**config.mk**
```make
export PLATFORM = ihp-sg13g2
export DESIGN_NAME = arb_rr_n
export DESIGN_NICKNAME = d
export VERILOG_FILES = /design/src/rtl/arb_rr_n.sv
export SDC_FILE = /design/constraint.sdc
export NUM_CORES = 1
export LEC_CHECK = 0
export ABC_CLOCK_PERIOD_IN_PS = 1100
export BUFFER_PORTS_ARGS = -buffer_cell sg13g2_buf_2
export CORE_MARGIN = 20
export CORE_UTILIZATION = 40
export DETAILED_ROUTE_END_ITERATION = 16
export SLEW_MARGIN = 20
export SYNTH_ARGS = -nofsm -noshare
export SYNTH_HDL_FRONTEND = slang
export SYNTH_SLANG_ARGS = --single-unit
```
**constraint.sdc**
```tcl
create_clock -name clk -period 1.1 [get_ports clk]
set_clock_uncertainty 0.1 [all_clocks]
set_input_delay 0.22 -clock clk [delete_from_list [all_inputs] [get_ports clk]]
set_output_delay 0.22 -clock clk [all_outputs]
set_load 0.02 [all_outputs]
```
**src/rtl/arb_rr_n.sv**
```systemverilog
// N-requester round-robin arbiter: registered one-hot grant, grant parking, bounded tenure.
// Optional build macro ARB_RR_PRIO_EN adds a per-requester high-priority input hp.
module arb_rr_n #(
    parameter  int NREQ     = 4,
    parameter  int MAX_HOLD = 8,
    localparam int IDW      = (NREQ > 1) ? $clog2(NREQ) : 1
) (
    input  logic            clk,
    input  logic            rst_n,
    input  logic [NREQ-1:0] req,
`ifdef ARB_RR_PRIO_EN
    input  logic [NREQ-1:0] hp,
`endif
    output logic [NREQ-1:0] gnt,
    output logic [IDW-1:0]  gnt_id,
    output logic            gnt_vld
);

    localparam int             HCW       = (MAX_HOLD > 0) ? $clog2(MAX_HOLD + 1) : 1;
    localparam logic [HCW-1:0] HOLD_LAST = (MAX_HOLD > 0) ? HCW'(MAX_HOLD - 1) : '0;
    localparam logic [IDW-1:0] LAST_ID   = IDW'(NREQ - 1);

    typedef enum logic {
        IDLE,
        GRANT
    } state_t;

    state_t          state;
    logic [IDW-1:0]  ptr;
    logic [HCW-1:0]  hold_cnt;

    logic [NREQ-1:0] pend;
    logic [NREQ-1:0] cand;
    logic [NREQ-1:0] win_oh;
    logic [IDW-1:0]  win_id;
    logic [IDW-1:0]  win_next;
    logic            own_req;
    logic            at_limit;
    logic            take;
    logic            drop;

    // First set bit of v in the order start, start+1, ..., wrapping at NREQ.
    function automatic logic [IDW-1:0] rr_pick(input logic [NREQ-1:0] v,
                                               input logic [IDW-1:0]  start);
        logic [IDW-1:0] idx;
        logic           found;
        int             j;
        idx   = '0;
        found = 1'b0;
        for (int i = 0; i < NREQ; i++) begin
            j = int'(start) + i;
            if (j >= NREQ) j = j - NREQ;
            if (!found && v[j]) begin
                found = 1'b1;
                idx   = IDW'(j);
            end
        end
        return idx;
    endfunction

    // NOTE: every output of this block gets a value on every path, so no latch is inferred.
    always_comb begin
        pend = (state == GRANT) ? (req & ~gnt) : req;
`ifdef ARB_RR_PRIO_EN
        cand = (|(pend & hp)) ? (pend & hp) : pend;
`else
        cand = pend;
`endif
        // ptr always sits one past the owner during a tenure, so one search start serves all cases.
        win_id   = rr_pick(cand, ptr);
        win_next = (win_id == LAST_ID) ? '0 : win_id + IDW'(1);
        win_oh   = '0;
        win_oh[win_id] = 1'b1;
        own_req  = |(req & gnt);
        at_limit = (MAX_HOLD > 0) && (hold_cnt == HOLD_LAST);
        take     = (state == IDLE) ? (|req) : ((!own_req || at_limit) && (|pend));
        drop     = (state == GRANT) && !own_req && !(|pend);
    end

    // NOTE: sequential state uses non-blocking assignments so every register samples pre-edge values.
    always_ff @(posedge clk) begin
        if (!rst_n) begin
            state    <= IDLE;
            gnt      <= '0;
            gnt_id   <= '0;
            gnt_vld  <= 1'b0;
            ptr      <= '0;
            hold_cnt <= '0;
        end else begin
            case (state)
                IDLE: begin
                    if (take) begin
                        state    <= GRANT;
                        gnt      <= win_oh;
                        gnt_id   <= win_id;
                        gnt_vld  <= 1'b1;
                        ptr      <= win_next;
                        hold_cnt <= '0;
                    end
                end
                GRANT: begin
                    if (take) begin
                        gnt      <= win_oh;
                        gnt_id   <= win_id;
                        ptr      <= win_next;
                        hold_cnt <= '0;
                    end else if (drop) begin
                        state    <= IDLE;
                        gnt      <= '0;
                        gnt_id   <= '0;
                        gnt_vld  <= 1'b0;
                        hold_cnt <= '0;
                    end else if (at_limit || MAX_HOLD == 0) begin
                        hold_cnt <= '0;
                    end else begin
                        hold_cnt <= hold_cnt + HCW'(1);
                    end
                end
                default: state <= IDLE;
            endcase
        end
    end

endmodule

```
==> flow_summary.toml <==
[run_status]
outcome = "finished with violations"
violations = "setup timing"

[floorplan]
core_um2 = 3540
die_x_um = 103
die_area_um2 = 10600
die_h_um = 103
io_pins = 13
row_count = 15
start_util_pct = 44.6
tap_cells = 0

[place]
place_area_um2 = 1930
portBuffers = 12
dp_cells = 153
place.gp.congestion = 0.478
dpl.hpwl_mm = 2.37

[grt]
antenna_found_initial = 0
gr-max-usage-layer = "Metal2"
use_metal4_pct = 0
metal2_usage_pct = 10.1
gr-usage-all-layers_pct = 4.26
grt_max_degree = 9
grt_pass1_wl_mm = 5.13
gr-usage-metal3_pct = 7.29
overflow = 0
grt_pass1_vias = 868

[timing]
fin_crit_sh_pct = 106
setup-violations-final = 9
rsz0062_at_grt = "yes"
fmax_ghz = 0.859
fin_ws_ps = -64.2
tightest_slew_ps = 190
final.min_clock_period_ps = 1160
slew_headroom_pct = 92.4
maxSlewViolCount = 0
drv_fanout = 0
hold_viol_final = 0

[critical_path]
critPathKind = "flop to flop"
critPathMaxFanout = 5
worstSetupStartpointType = "flop"
crit_chain = "nand2_2 > nand3_1 > a221oi_1 > or2_1 > nand3_1 > a21oi_1"
slowest_delay_ps = 250
required_ps = 1060
crit_path_frequent_cell = "nand3_1"
cp-end-kind = "flop"
cpMaxStageDelayCell = "dfrbpq_2"
arrival_ps = 1120

[clocking]
numCtsBuffers = 3
cts_sinks = 14
cts_tree = "done"
clk_pin_slew_ps = 80
htreeDepth = 1
cts_max_path_buffers = 2
clk_latency_ps = 180
clockRootBuffer = "buf_2"

[layout]
nNetsFinal = 169
num_antenna_cells = 0
nFillCells = 218
drive_above_1_share_pct = 23.5
syn2layout_area_growth_pct = 29.3
layout.cells.non_filler = 162
postLayoutCellArea_um2 = 2040

[synth]
synth_area_um2 = 1580
ys_types = 30
synth_top_area_share_pct = 43.5
synth_cells = 101
ys_seq_elements = 14
syn_avg_cell_area_um2 = 15.6
yosysWarnings = 1
ys.flop_type = "dfrbpq_1"
synth_area_leaders = "dfrbpq_1, a21oi_1, nand3_1, nand2_1, nand2b_1"
synth_top_cell_by_area = "dfrbpq_1"
ys_seq_area_share_pct = 43.5

[power]
power.density_nw_per_um2 = 791
power.total_mw = 1.61
vdd_ir_drop_max_v = 0.00798
p_leak_nw = 101

[detailed_routing]
vias_per_cell = 5.41
first_pass_iters = 4
drc = 0
dr.first_iter.drc_count = 84
wl_per_cell_um = 18.3
finalWirelength_mm = 2.97
dr_total_vias = 876
drtAntennaViolNets = 0

[min_path]
hp-class = "primary input to flop"

[job]
cap_violations = 0
-- cell usage in the layout, fill, tap and decap left out --
master,count
a22oi_1,3
nand3b_1,3
a21oi_1,12
a21o_1,3
nor2_1,4
nand2_1,5
dfrbpq_2,4
and2_1,3
nand2_2,7
nand3_1,9
nor2b_2,2
tiehi,14
buf_1,33
o21ai_1,5
a21o_2,1
buf_2,16
buf_4,1
and3_2,1
a221oi_1,2
inv_1,5
xnor2_1,2
nand2b_1,6
nor2_2,3
or2_1,1
nor3_1,1
buf_8,1
and2_2,1
nor2b_1,1
nand4_1,1
dfrbpq_1,10
and3_1,1
nor4_2,1
-- cell usage after synthesis, types with 4 or more instances --
| master | instances |
|---|---|
| dfrbpq_1 | 14 |
| a21oi_1 | 12 |
| nand3_1 | 9 |
| nand2_1 | 8 |
| nand2b_1 | 6 |
| nor2_1 | 6 |
| inv_1 | 5 |
| o21ai_1 | 5 |
| nand2_2 | 4 |
-- area by class of cell --
| type | count | area (um^2) | area share, % |
|---|---|---|---|
| clock buffers | 4 | 34.5 | 1.69 |
| multi-input cells | 78 | 795 | 39.0 |
| tie cells | 14 | 102 | 4.98 |
| flip-flops and latches | 14 | 693 | 34.0 |
| repair buffers | 47 | 388 | 19.0 |
| inverters | 5 | 27.2 | 1.33 |
-- power by group --
| group | switching [mW] | internal, mW |
|---|---|---|
| Combinational | 0.296 | 0.271 |
| Sequential | 0.0587 | 0.818 |
| Clock | 0.103 | 0.0652 |
| Total | 0.459 | 1.15 |
-- critical path, delay by kind of cell, from the launching register on --
family	cells	cell delay [ps]
AND/OR/NAND/NOR	4	400
AO/OA/AOI/OAI	2	300
flip-flops	1	250
-- logic make-up after synthesis --
family | share of synthesized area [%]
flip-flops | 43.5
AO/OA/AOI/OAI | 17.0
XOR/XNOR | 1.84
other | 0.460
AND/OR/NAND/NOR | 30.2
buffers and inverters | 7.02
-- per-stage QoR --
step | worst slack [ps] | setup TNS (ps) | hold WS (ps) | utilization, %
after floorplan | -10.4 | -26.9 | 154 | -
after detailed placement | -173 | -1520 | 173 | 54.5
after global routing | -170 | -1320 | 115 | 57.6
final | -64.2 | -414 | 127 | 57.6
after CTS | -64.7 | -475 | 119 | 57.0
after global placement | -142 | -1300 | 168 | 54.5
-- final timing paths --
check | slack, ps | from | to | cells past startpoint
max reg2reg | -60 | state | gnt[1] | 6
min reg2reg | 200 | hold_cnt[3] | hold_cnt[3] | 2
max | -60 | state | gnt[1] | 6
min | 130 | rst_n | hold_cnt[0] | 2
-- routing by layer --
layer	part of all wire, %	wire (um)	up-vias
Metal1	-	-	468
Metal3	48	1430	13
Metal4	2.6	77	0
Metal5	0	0	-
Metal2	49	1460	395
-- state kept, by name, summed over array words and instances (netlist names) --
name      cells
gnt           4
gnt_id        2
ptr           2
gnt_vld       1
hold_cnt      4
state         1
-- repair_timing --
action	CTS	global route
resized for setup	7	2
gates cloned	0	0
hold buffers	0	0
endpoints found under the setup margin	11	12
pin swaps	23	13
setup buffers	3	2
Note: power is estimated with default switching activity, not from simulation.
